File: src/rtl/prbs_gen_chk_param.sv
// Parallel PRBS-7/9/15/23/31 generator and self-synchronising checker.
// The checker hunts for a clean run, then tracks the stream from its own prediction.
module prbs_gen_chk_param #(
    parameter int          W          = 64,
    parameter int          POLY       = 31,
    parameter logic [30:0] SEED       = '1,
    parameter int          LOCK_CNT   = 16,
    parameter int          UNLOCK_CNT = 4,
    parameter int          ERR_CNT_W  = 32
) (
    input  logic                 C,
    input  logic                 R,
    input  logic                 CE,
    input  logic                 INJ,
    output logic [W-1:0]         Q,
    input  logic                 DV,
    input  logic [W-1:0]         D,
    input  logic                 CLR,
    output logic                 LOCK,
    output logic                 ERR,
    output logic [ERR_CNT_W-1:0] ERR_CNT
);

    localparam int N  = POLY;
    localparam int T  = (POLY == 7)  ? 6  :
                        (POLY == 9)  ? 5  :
                        (POLY == 15) ? 14 :
                        (POLY == 23) ? 18 : 28;
    localparam int CW = $clog2(W + 1);
    localparam int SW = ((ERR_CNT_W > CW) ? ERR_CNT_W : CW) + 1;

    localparam logic [N-1:0] SEED_N =
        (SEED[N-1:0] == '0) ? '1 : SEED[N-1:0];
    localparam logic [W-1:0]         ONE  = 1;
    localparam logic [W-1:0]         TOP  = ONE << (W - 1);
    localparam logic [ERR_CNT_W-1:0] MAXV = '1;

    typedef enum logic {
        S_HUNT,
        S_LOCK
    } st_t;

    // state bit 0 is the newest bit; returns {next word, next state}
    function automatic logic [W+N-1:0] run(input logic [N-1:0] s_in);
        logic [N-1:0] s;
        logic [W-1:0] w;
        logic         nb;
        s = s_in;
        w = '0;
        for (int i = W - 1; i >= 0; i--) begin
            nb   = s[N-1] ^ s[T-1];
            w[i] = nb;
            s    = {s[N-2:0], nb};
        end
        return {w, s};
    endfunction

    // ---------------- generator ----------------
    logic [N-1:0]   gst;
    logic [W+N-1:0] gnx;

    assign gnx = run(gst);

    // advance W bits per enabled cycle; INJ flips only the output MSB
    always_ff @(posedge C) begin
        if (R) begin
            gst <= SEED_N;
            Q   <= '0;
        end else if (CE) begin
            gst <= gnx[N-1:0];
            Q   <= gnx[W+N-1:N] ^ (INJ ? TOP : '0);
        end
    end

    // ---------------- checker ----------------
    st_t                  st, st_n;
    logic [N-1:0]         cst, cst_n;
    logic [7:0]           clean_r, clean_n;
    logic [7:0]           bad_r, bad_n;
    logic                 err_r, err_n;
    logic [ERR_CNT_W-1:0] cnt_r, cnt_n;

    logic [W+N-1:0] pnx;
    logic [W-1:0]   pred;
    logic [W-1:0]   e;
    logic [CW-1:0]  n;
    logic [N-1:0]   hs;
    logic [SW-1:0]  sum;

    assign pnx  = run(cst);
    assign pred = pnx[W+N-1:N];
    assign e    = pred ^ D;
    assign sum  = SW'(cnt_r) + SW'(n);

    // bit-error popcount and the received-bit state used while hunting
    always_comb begin
        n  = '0;
        hs = cst;
        for (int i = W - 1; i >= 0; i--) begin
            n  = n + CW'(e[i]);
            hs = {hs[N-2:0], D[i]};
        end
    end

    // hunt/lock next-state, run counters and error accounting
    always_comb begin
        st_n    = st;
        cst_n   = cst;
        clean_n = clean_r;
        bad_n   = bad_r;
        err_n   = 1'b0;
        cnt_n   = cnt_r;
        if (DV) begin
            unique case (st)
                S_HUNT: begin
                    cst_n = hs;
                    if (n == '0 && cst != '0) begin
                        if (9'(clean_r) + 9'd1 >= 9'(LOCK_CNT)) begin
                            st_n    = S_LOCK;
                            clean_n = '0;
                            bad_n   = '0;
                        end else begin
                            clean_n = clean_r + 8'd1;
                        end
                    end else begin
                        clean_n = '0;
                    end
                end
                S_LOCK: begin
                    cst_n = pnx[N-1:0];
                    err_n = (n != '0);
                    cnt_n = (sum > SW'(MAXV)) ? MAXV
                                              : sum[ERR_CNT_W-1:0];
                    if (n != '0) begin
                        if (9'(bad_r) + 9'd1 >= 9'(UNLOCK_CNT)) begin
                            st_n    = S_HUNT;
                            clean_n = '0;
                            bad_n   = '0;
                        end else begin
                            bad_n = bad_r + 8'd1;
                        end
                    end else begin
                        bad_n = '0;
                    end
                end
                default: st_n = S_HUNT;
            endcase
        end
        if (CLR) begin
            cnt_n = '0;
        end
    end

    // checker state register
    always_ff @(posedge C) begin
        if (R) begin
            st      <= S_HUNT;
            cst     <= '0;
            clean_r <= '0;
            bad_r   <= '0;
            err_r   <= 1'b0;
            cnt_r   <= '0;
        end else begin
            st      <= st_n;
            cst     <= cst_n;
            clean_r <= clean_n;
            bad_r   <= bad_n;
            err_r   <= err_n;
            cnt_r   <= cnt_n;
        end
    end

    assign LOCK    = (st == S_LOCK);
    assign ERR     = err_r;
    assign ERR_CNT = cnt_r;

endmodule

File: config.mk
export PLATFORM = ihp-sg13g2
export DESIGN_NAME = prbs_gen_chk_param
export DESIGN_NICKNAME = d
export VERILOG_FILES = /design/src/rtl/prbs_gen_chk_param.sv
export SDC_FILE = /design/constraint.sdc
export NUM_CORES = 1
export LEC_CHECK = 0
export ABC_AREA = 1
export BUFFER_PORTS_ARGS = -buffer_cell sg13g2_buf_2
export CORE_ASPECT_RATIO = 1.25
export CORE_UTILIZATION = 50
export CTS_BUF_LIST = sg13g2_buf_4 sg13g2_buf_8
export DETAILED_ROUTE_END_ITERATION = 7
export PLACE_DENSITY = 0.78
export SYNTH_ARGS = -nofsm -noshare
export SYNTH_HDL_FRONTEND = slang
export SYNTH_SLANG_ARGS = --single-unit
File: constraint.sdc
create_clock -name C -period 8.7 [get_ports C]
set_clock_uncertainty 0.2 [all_clocks]
set_input_delay 1.305 -clock C [delete_from_list [all_inputs] [get_ports C]]
set_output_delay 1.305 -clock C [all_outputs]
set_load 0.1 [all_outputs]
==> flow_metrics.py, run 1 <==
metrics = {
    "outcome": {
        "status": "complete, but fails checks",
        "violations": "max-fanout violations",
    },
    "grt": {
        "overflow": 0,
        "grt_use_total_pct": 10.47,
        "grt_pass1_vias": 10311,
        "antenna_found_initial": 0,
        "grt_first_pass_wirelength_um": 70040,
        "grt_max_degree": 17,
    },
    "setup_path": {
        "crit_buf_inv": 5,
        "crit_arrival_ps": 5720,
        "cp-end-kind": "flip-flop",
        "critPathKind": "in2reg",
        "worstPathMaxFanout": 8,
        "crit_family": "simple AND/OR/NAND/NOR gates",
        "required_ps": 8680,
        "slowest_stage": "nand3_1",
        "cpMostUsedCell": "nand3_1",
        "cp_slowest_stage_delay_ps": 200,
        "critPathLaunchType": "input port",
    },
    "finish": {
        "fin_nets": 1930,
        "drive_gt1_share_pct": 14.65,
        "nFillCells": 2306,
        "final_core_util_pct": 59.33,
        "multi_input_area_mm2": 0.01129,
        "area_growth_pct": 16.81,
        "n_antenna_cell": 0,
        "regArea_mm2": 0.008132,
        "design_area_mm2": 0.02461,
    },
    "sta": {
        "tightest_slew_ps": 406.1,
        "hold_ws_ps": 85.55,
        "finalCritPeriodShare_pct": 65.97,
        "drv_fanout": 1,
        "hold_viol_final": 0,
        "fin_crit_ps": 5739,
        "slew_violations": 0,
        "rsz0062_at_grt": "false",
        "tns_ps": 0,
        "relSlewSlack_pct": 83.80,
        "setup_viol": 0,
        "max_freq_mhz": 174.2,
    },
    "clocking": {
        "cts_tree": "built",
        "cts_buffers": 49,
        "clock_sinks": 166,
        "cts.clk_slew.worst_paths_ps": 30,
        "root_buffer": "buf_8",
        "holdBufCountCts": 0,
        "cts_max_level": 5,
        "clockBufferDepth": 3,
        "postCtsSetupBuffers": 0,
        "clock_latency_ps": 310,
        "ctsResizeCount": 0,
    },
    "synth": {
        "yosysWarningCount": 1,
        "synth-xor-area-share_pct": 17.85,
        "syn_avg_cell_area_um2": 13.94,
        "synth_comb_area_leader": "simple AND/OR/NAND/NOR gates",
        "synth_compound_area_share_pct": 16.98,
        "synthesis.area_mm2": 0.02107,
        "synth.distinct_cells": 33,
        "ys_ff_latch": 166,
        "synthSimpleGateAreaFrac_pct": 18.77,
        "ys_seq_area_share_pct": 38.60,
        "synthMuxAreaShare_pct": 0,
        "synthCells": 1511,
    },
    "die": {
        "dieWidth_um": 218.6,
        "core-area_mm2": 0.04148,
        "start_util_pct": 50.79,
        "die_h_um": 264.5,
        "nWellTaps": 0,
        "fp-row-count": 60,
        "die_area_mm2": 0.05782,
        "ios": 168,
    },
    "route": {
        "drt-pass1-iter-count": 5,
        "finalWirelength_um": 45630,
        "ant_nets": 0,
        "wire_per_inst_um": 24.48,
        "drt_iter0_markers": 569,
        "viasPerCell": 5.787,
        "drc": 0,
        "vias": 10787,
    },
    "placed_design": {
        "gp_congestion": 0.5308,
        "portBuffers": 167,
        "dpl.hpwl_um": 37330,
        "postPlaceCellArea_mm2": 0.02342,
    },
    "flow_run": {
        "drv_cap": 0,
    },
    "hold_path": {
        "worstHoldPathType": "reg2reg",
    },
}
-- synthesized netlist by cell type (all sizes together) --
cell type / count / share of area (%)
nor2b: 27 / 1.2
xnor2: 186 / 13
nand3b: 3 / 0.18
and2: 6 / 0.26
inv: 139 / 3.6
nand2b: 33 / 1.5
and3: 1 / 0.060
nand2: 254 / 9.1
a21o: 4 / 0.24
o21ai: 88 / 3.8
nor4: 6 / 0.31
nor3: 15 / 0.68
a21oi: 239 / 11
tiehi: 1 / 0.034
a22oi: 1 / 0.051
buf: 105 / 4.2
a221oi: 28 / 1.9
nand3: 68 / 2.9
nor2: 56 / 2.0
xor2: 73 / 5.0
nand4: 8 / 0.41
or2: 4 / 0.17
dfrbpq: 166 / 39
-- through the flow --
step / setup slack [ps] / instances
2_1_floorplan: 3436 / 1676
4_1_cts: 3045 / 1864
3_5_place_dp: 2734 / 1809
6_report: 2961 / 1864
5_1_grt: 2519 / 1864
3_3_place_gp: 3006 / 1809
-- final cells by class --
cell class,instances,share of cell area [%]
multi-input cells,1100,45.87
flip-flops and latches,166,33.05
repair buffers,238,8.250
tie cells,166,4.896
clock buffers,49,4.697
inverters,139,3.104
clock inverters,6,0.1327
-- cells by family after synthesis --
logic type / count (synthesis)
AND/OR/NAND/NOR: 481
buffers and inverters: 244
AO/OA/AOI/OAI: 360
XOR/XNOR: 259
flip-flops: 166
other: 1
-- sequential cells by signal (all words and copies together), names as in the netlist --
name	flops
ERR_CNT	32
LOCK	1
bad_r	2
ERR	1
cst	31
clean_r	4
Q	64
gst	31
-- worst reg2reg max path: cells and delay by family (launching register included) --
kind	cells	stage delay, ps
XOR/XNOR	6	1330
buffers and inverters	2	250
flip-flops	1	270
AO/OA/AOI/OAI	3	480
AND/OR/NAND/NOR	27	2730
-- layout by cell type, fill, tap and decap left out, drive strengths merged --
| master | netlist | routed |
|---|---|---|
| a22oi | 1 | 1 |
| nor2 | 56 | 56 |
| nor2b | 27 | 27 |
| nor3 | 15 | 15 |
| nand2 | 254 | 254 |
| or2 | 4 | 4 |
| nand2b | 33 | 33 |
| and2 | 6 | 6 |
| o21ai | 88 | 88 |
| buf | 105 | 287 |
| a21oi | 239 | 239 |
| tiehi | 1 | 166 |
| nand3b | 3 | 3 |
| a21o | 4 | 4 |
| dfrbpq | 166 | 166 |
| a221oi | 28 | 28 |
| nand4 | 8 | 8 |
| xnor2 | 186 | 186 |
| nor4 | 6 | 6 |
| inv | 139 | 145 |
| nand3 | 68 | 68 |
| and3 | 1 | 1 |
| xor2 | 73 | 73 |
-- layer usage --
layer   vias to the layer above  routed length, um  global-route usage [%]
Metal2                     4817              24610                   27.96
Metal3                      407              18320                   14.95
Metal5                        -                 37                       0
Metal4                        2               2669                  0.4908
Metal1                     5561                  -                       -
-- worst paths after layout --
check           start         end  slack (ps)  cells after the start
min reg2reg  bad_r[1]    bad_r[1]          90                      2
min          bad_r[1]    bad_r[1]          90                      2
max reg2reg   cst[30]  ERR_CNT[6]        3310                     38
max             D[47]  ERR_CNT[6]        2960                     41
Power of run 1 is not shown: default switching activity piles up to over one toggle a cycle in this logic, so the estimate is an artifact.
==> run 2, diff against run 1 <==
clock period = 5.9 ns   (was 8.7 ns; I/O delays follow)
==> run 2 against run 1 <==
Net effect:
- the run still ends with max-fanout violations unresolved
- critical endpoint is now ERR_CNT[16]
- first-iteration DRC count increased by 0.35%
- register-to-register slack got worse by 2700 ps
- utilization about the same
- worst setup slack got worse by 2400 ps
- via count decreased by 0.73%
- die area unchanged
- sequential share of layout area about the same
- clock-buffer cell count unchanged
- critical path type is now reg2reg
- non-clock buffer count decreased by 1
- routed wire length increased by 0.39%
- worst hold slack got worse by 3.4 ps
- cell area about the same
==> flow_metrics.py, run 2 (synthesis results as in run 1) <==
metrics = {
    "flow_run": {
        "drv_cap": 0,
    },
    "sta": {
        "fin_crit_ps": 5317,
        "slew_violations": 0,
        "tns_ps": 0,
        "hold_ws_ps": 82.13,
        "setup_viol": 0,
        "rsz0062_at_grt": "false",
        "relSlewSlack_pct": 83.50,
        "drv_fanout": 1,
        "hold_viol_final": 0,
        "finalCritPeriodShare_pct": 90.12,
        "tightest_slew_ps": 413.8,
        "max_freq_mhz": 188.1,
    },
    "finish": {
        "layout_common_cells": "nand2_1 (232), a21oi_1 (213), xnor2_1 (186), buf_2 (167)",
        "drive_gt1_share_pct": 14.65,
        "design_area_mm2": 0.02460,
        "stdcell_count": 1863,
        "largest_reg_flops": 64,
        "top_register": "Q",
        "final_common_cell": "nand2_1",
        "fin_nets": 1929,
        "n_antenna_cell": 0,
        "area_growth_pct": 16.78,
    },
    "clocking": {
        "cts_max_level": 5,
        "postCtsSetupBuffers": 0,
        "clock_latency_ps": 310,
        "clock_sinks": 166,
        "holdBufCountCts": 0,
        "root_buffer": "buf_8",
        "cts_tree": "built",
        "ctsResizeCount": 0,
        "cts_buffers": 49,
        "cts.clk_slew.worst_paths_ps": 30,
        "clockBufferDepth": 3,
    },
    "die": {
        "start_util_pct": 50.79,
        "die_h_um": 264.5,
        "dieWidth_um": 218.6,
        "die_area_mm2": 0.05782,
        "nWellTaps": 0,
        "fp-row-count": 60,
        "ios": 168,
        "core-area_mm2": 0.04148,
    },
    "grt": {
        "grt_pass1_vias": 10375,
        "grt_first_pass_wirelength_um": 70270,
        "grt_max_degree": 17,
        "antenna_found_initial": 0,
        "overflow": 0,
        "grt_use_total_pct": 10.57,
    },
    "setup_path": {
        "worstPathMaxFanout": 8,
        "cpMostUsedCell": "nand2_2",
        "slowest_stage": "xnor2_1",
        "r2r-start": "cst[30]",
        "r2r_cells": 42,
        "rr_endpoint": "ERR_CNT[16]",
        "crit_arrival_ps": 5300,
        "required_ps": 5880,
        "critPathLaunchType": "flip-flop",
        "cp-end-kind": "flip-flop",
        "cp_slowest_stage_delay_ps": 380,
        "rrSetupSlack_ps": 580,
        "critPathKind": "reg2reg",
    },
    "route": {
        "wire_per_inst_um": 24.59,
        "ant_nets": 0,
        "dr.max_layer_used": "Metal5",
        "wl_metal4_um": 2638,
        "drt-pass1-iter-count": 5,
        "wl_metal2_um": 24340,
        "viasPerCell": 5.748,
        "vias": 10708,
        "drt_iter0_markers": 571,
        "finalWirelength_um": 45810,
        "drc": 0,
        "wl_metal3_um": 18740,
    },
    "placed_design": {
        "gp_congestion": 0.5298,
        "dpl.hpwl_um": 37420,
        "postPlaceCellArea_mm2": 0.02341,
        "portBuffers": 167,
        "dpl.cell_count": 1808,
    },
    "outcome": {
        "violations": "max-fanout violations",
        "status": "complete, but fails checks",
    },
    "hold_path": {
        "hp-start": "clean_r[0]",
        "holdPathEnd": "clean_r[0]",
        "hold_depth": 2,
        "worstHoldPathType": "reg2reg",
    },
}
run 2: cell count changes in the layout (fill, tap and decap cells not counted), sizes merged:
cell,change
buf,-1
run 2: layer usage:
metal | vias up | track usage, %
Metal1 | 5559 | -
Metal2 | 4779 | 27.40
Metal3 | 362 | 15.44
Metal4 | 8 | 0.8589
Metal5 | - | 0
run 2: stage by stage:
step | util (%) | setup slack, ps
after floorplan | - | 1056
after global placement | 56.45 | 636.8
after detailed placement | 56.45 | 459.9
after CTS | 59.31 | 606.8
after global routing | 59.31 | 63.20
final | 59.31 | 583.0
run 2: area by class of cell:
cell class / instances / area (um^2)
timing repair buffer: 237 / 2023
clock inverter: 6 / 32.66
sequential: 166 / 8132
tie: 166 / 1205
inverter: 139 / 763.9
clock buffer: 49 / 1156
multi-input combinational: 1100 / 11290
fill: 2311 / 16880
run 2: critical path, delay by kind of cell (launching register included):
| kind | cells | cell delay, ps |
|---|---|---|
| and+or+nand+nor | 25 | 2040 |
| AOI/OAI and AO/OA | 3 | 400 |
| xor gates and xnor gates | 10 | 1910 |
| DFF | 1 | 270 |
| buffers and inverters | 4 | 390 |
run 2: how the worst max path moves through the flow:
| stage | cells after the start | slack, ps | start | to |
|---|---|---|---|---|
| after global placement | 37 | 640 | D[31] | ERR_CNT[6] |
| after global routing | 42 | 60 | cst[27] | ERR_CNT[16] |
| final | 42 | 580 | cst[30] | ERR_CNT[16] |
| after detailed placement | 41 | 460 | D[37] | ERR_CNT[16] |
| after CTS | 42 | 610 | cst[27] | ERR_CNT[16] |
| after floorplan | 38 | 1060 | D[35] | ERR_CNT[15] |
Power of run 2 is left out for the same reason.
==> run 3, diff against run 2 <==
BUFFER_PORTS_ARGS = -buffer_cell sg13g2_buf_4   (was -buffer_cell sg13g2_buf_2)
==> run 3 against run 2 <==
Net effect:
- the flow still finishes with violations (max-fanout violations)
- flip-flop and latch count unchanged
- worst setup slack got worse by 39 ps
- largest cell class unchanged
- critical path depth unchanged
- cell area increased by 3.8%
- non-clock buffer count increased by 3
- highest routed layer unchanged
==> flow_metrics.py, run 3 (synthesis results as in run 1) <==
metrics = {
    "outcome": {
        "status": "complete, but fails checks",
        "violations": "max-fanout violations",
    },
    "clocking": {
        "ctsResizeCount": 0,
        "clock_latency_ps": 310,
        "clock_sinks": 166,
        "postCtsSetupBuffers": 0,
        "cts_buffers": 49,
        "cts_tree": "built",
        "root_buffer": "buf_8",
        "clockBufferDepth": 3,
        "holdBufCountCts": 0,
        "cts_max_level": 5,
        "cts.clk_slew.worst_paths_ps": 30,
    },
    "setup_path": {
        "slowest_stage": "xnor2_1",
        "cp_slowest_stage_delay_ps": 410,
        "cp-end-kind": "flip-flop",
        "cpMostUsedCell": "nand2_1",
        "critPathKind": "reg2reg",
        "critPathLaunchType": "flip-flop",
        "crit_arrival_ps": 5340,
        "worstPathMaxFanout": 8,
        "required_ps": 5880,
    },
    "placed_design": {
        "dpl.hpwl_um": 37850,
        "gp_congestion": 0.5242,
        "portBuffers": 167,
    },
    "route": {
        "drt_iter0_markers": 659,
        "wire_per_inst_um": 24.71,
        "finalWirelength_um": 46110,
        "drc": 0,
        "vias": 10792,
        "viasPerCell": 5.783,
        "ant_nets": 0,
        "drt-pass1-iter-count": 4,
    },
    "sta": {
        "rsz0062_at_grt": "false",
        "relSlewSlack_pct": 82.89,
        "tightest_slew_ps": 428.9,
        "slew_violations": 0,
        "max_freq_mhz": 186.7,
        "drv_fanout": 1,
        "hold_viol_final": 0,
        "finalCritPeriodShare_pct": 90.78,
        "setup_viol": 0,
        "tns_ps": 0,
        "fin_crit_ps": 5356,
    },
    "finish": {
        "layout_common_cells": "nand2_1 (232), a21oi_1 (213), xnor2_1 (186), buf_4 (167)",
        "fin_nets": 1932,
        "n_antenna_cell": 0,
        "nFillCells": 2227,
        "area_growth_pct": 21.20,
        "final_common_cell": "nand2_1",
        "top_register": "Q",
        "drive_gt1_share_pct": 14.63,
        "largest_reg_flops": 64,
    },
    "flow_run": {
        "drv_cap": 0,
    },
    "die": {
        "die_area_mm2": 0.05782,
        "dieWidth_um": 218.6,
        "core-area_mm2": 0.04148,
        "ios": 168,
        "nWellTaps": 0,
        "fp-row-count": 60,
        "start_util_pct": 50.79,
        "die_h_um": 264.5,
    },
    "grt": {
        "overflow": 0,
        "grt_first_pass_wirelength_um": 70500,
        "grt_use_total_pct": 10.54,
        "grt_pass1_vias": 10263,
        "antenna_found_initial": 0,
        "grt_max_degree": 17,
    },
    "hold_path": {
        "worstHoldPathType": "reg2reg",
    },
}
[run 3: worst paths after layout]
path | start | end | slack [ps] | cells after the start
worst min-delay path | bad_r[1] | bad_r[1] | 90 | 2
worst max register to register | cst[27] | ERR_CNT[23] | 540 | 42
worst min register to register | bad_r[1] | bad_r[1] | 90 | 2
worst max-delay path | cst[27] | ERR_CNT[23] | 540 | 42
[run 3: layout make-up]
type / count / area [um^2] / area share [%]
Clock buffer: 49 / 1156 / 4.527
Clock inverter: 6 / 32.66 / 0.1279
Inverter: 139 / 763.9 / 2.992
Multi-Input combinational cell: 1100 / 11290 / 44.22
Sequential cell: 166 / 8132 / 31.85
Tie cell: 166 / 1205 / 4.719
Timing Repair Buffer: 240 / 2954 / 11.57
[run 3: stage by stage]
step           worst slack (ps)  std cells  cell area (um^2)  hold slack, ps  utilization [%]
4_1_cts                   602.7       1866             25530           90.79            61.56
6_report                  543.9       1866             25530           85.86            61.56
3_3_place_gp              590.0       1811             24340           71.29            58.69
3_5_place_dp              393.2       1811             24340           82.29            58.69
2_1_floorplan              1056       1676             22260           62.26                -
5_1_grt                   22.21       1866             25530           101.6            61.56
[run 3: layer usage]
metal	GRT usage (%)	wire, um
Metal2	28.08	24660
Metal4	0.6672	2847
Metal5	0	17
Metal3	14.96	18590
[run 3: worst max-delay path: cells and delay by family, from the launching register on]
family / cells / cell delay [ps]
DFF: 1 / 280
buffers and inverters: 2 / 250
xor gates and xnor gates: 6 / 1310
and+or+nand+nor: 30 / 2630
AOI/OAI and AO/OA: 4 / 590
Power of run 3 is left out for the same reason.
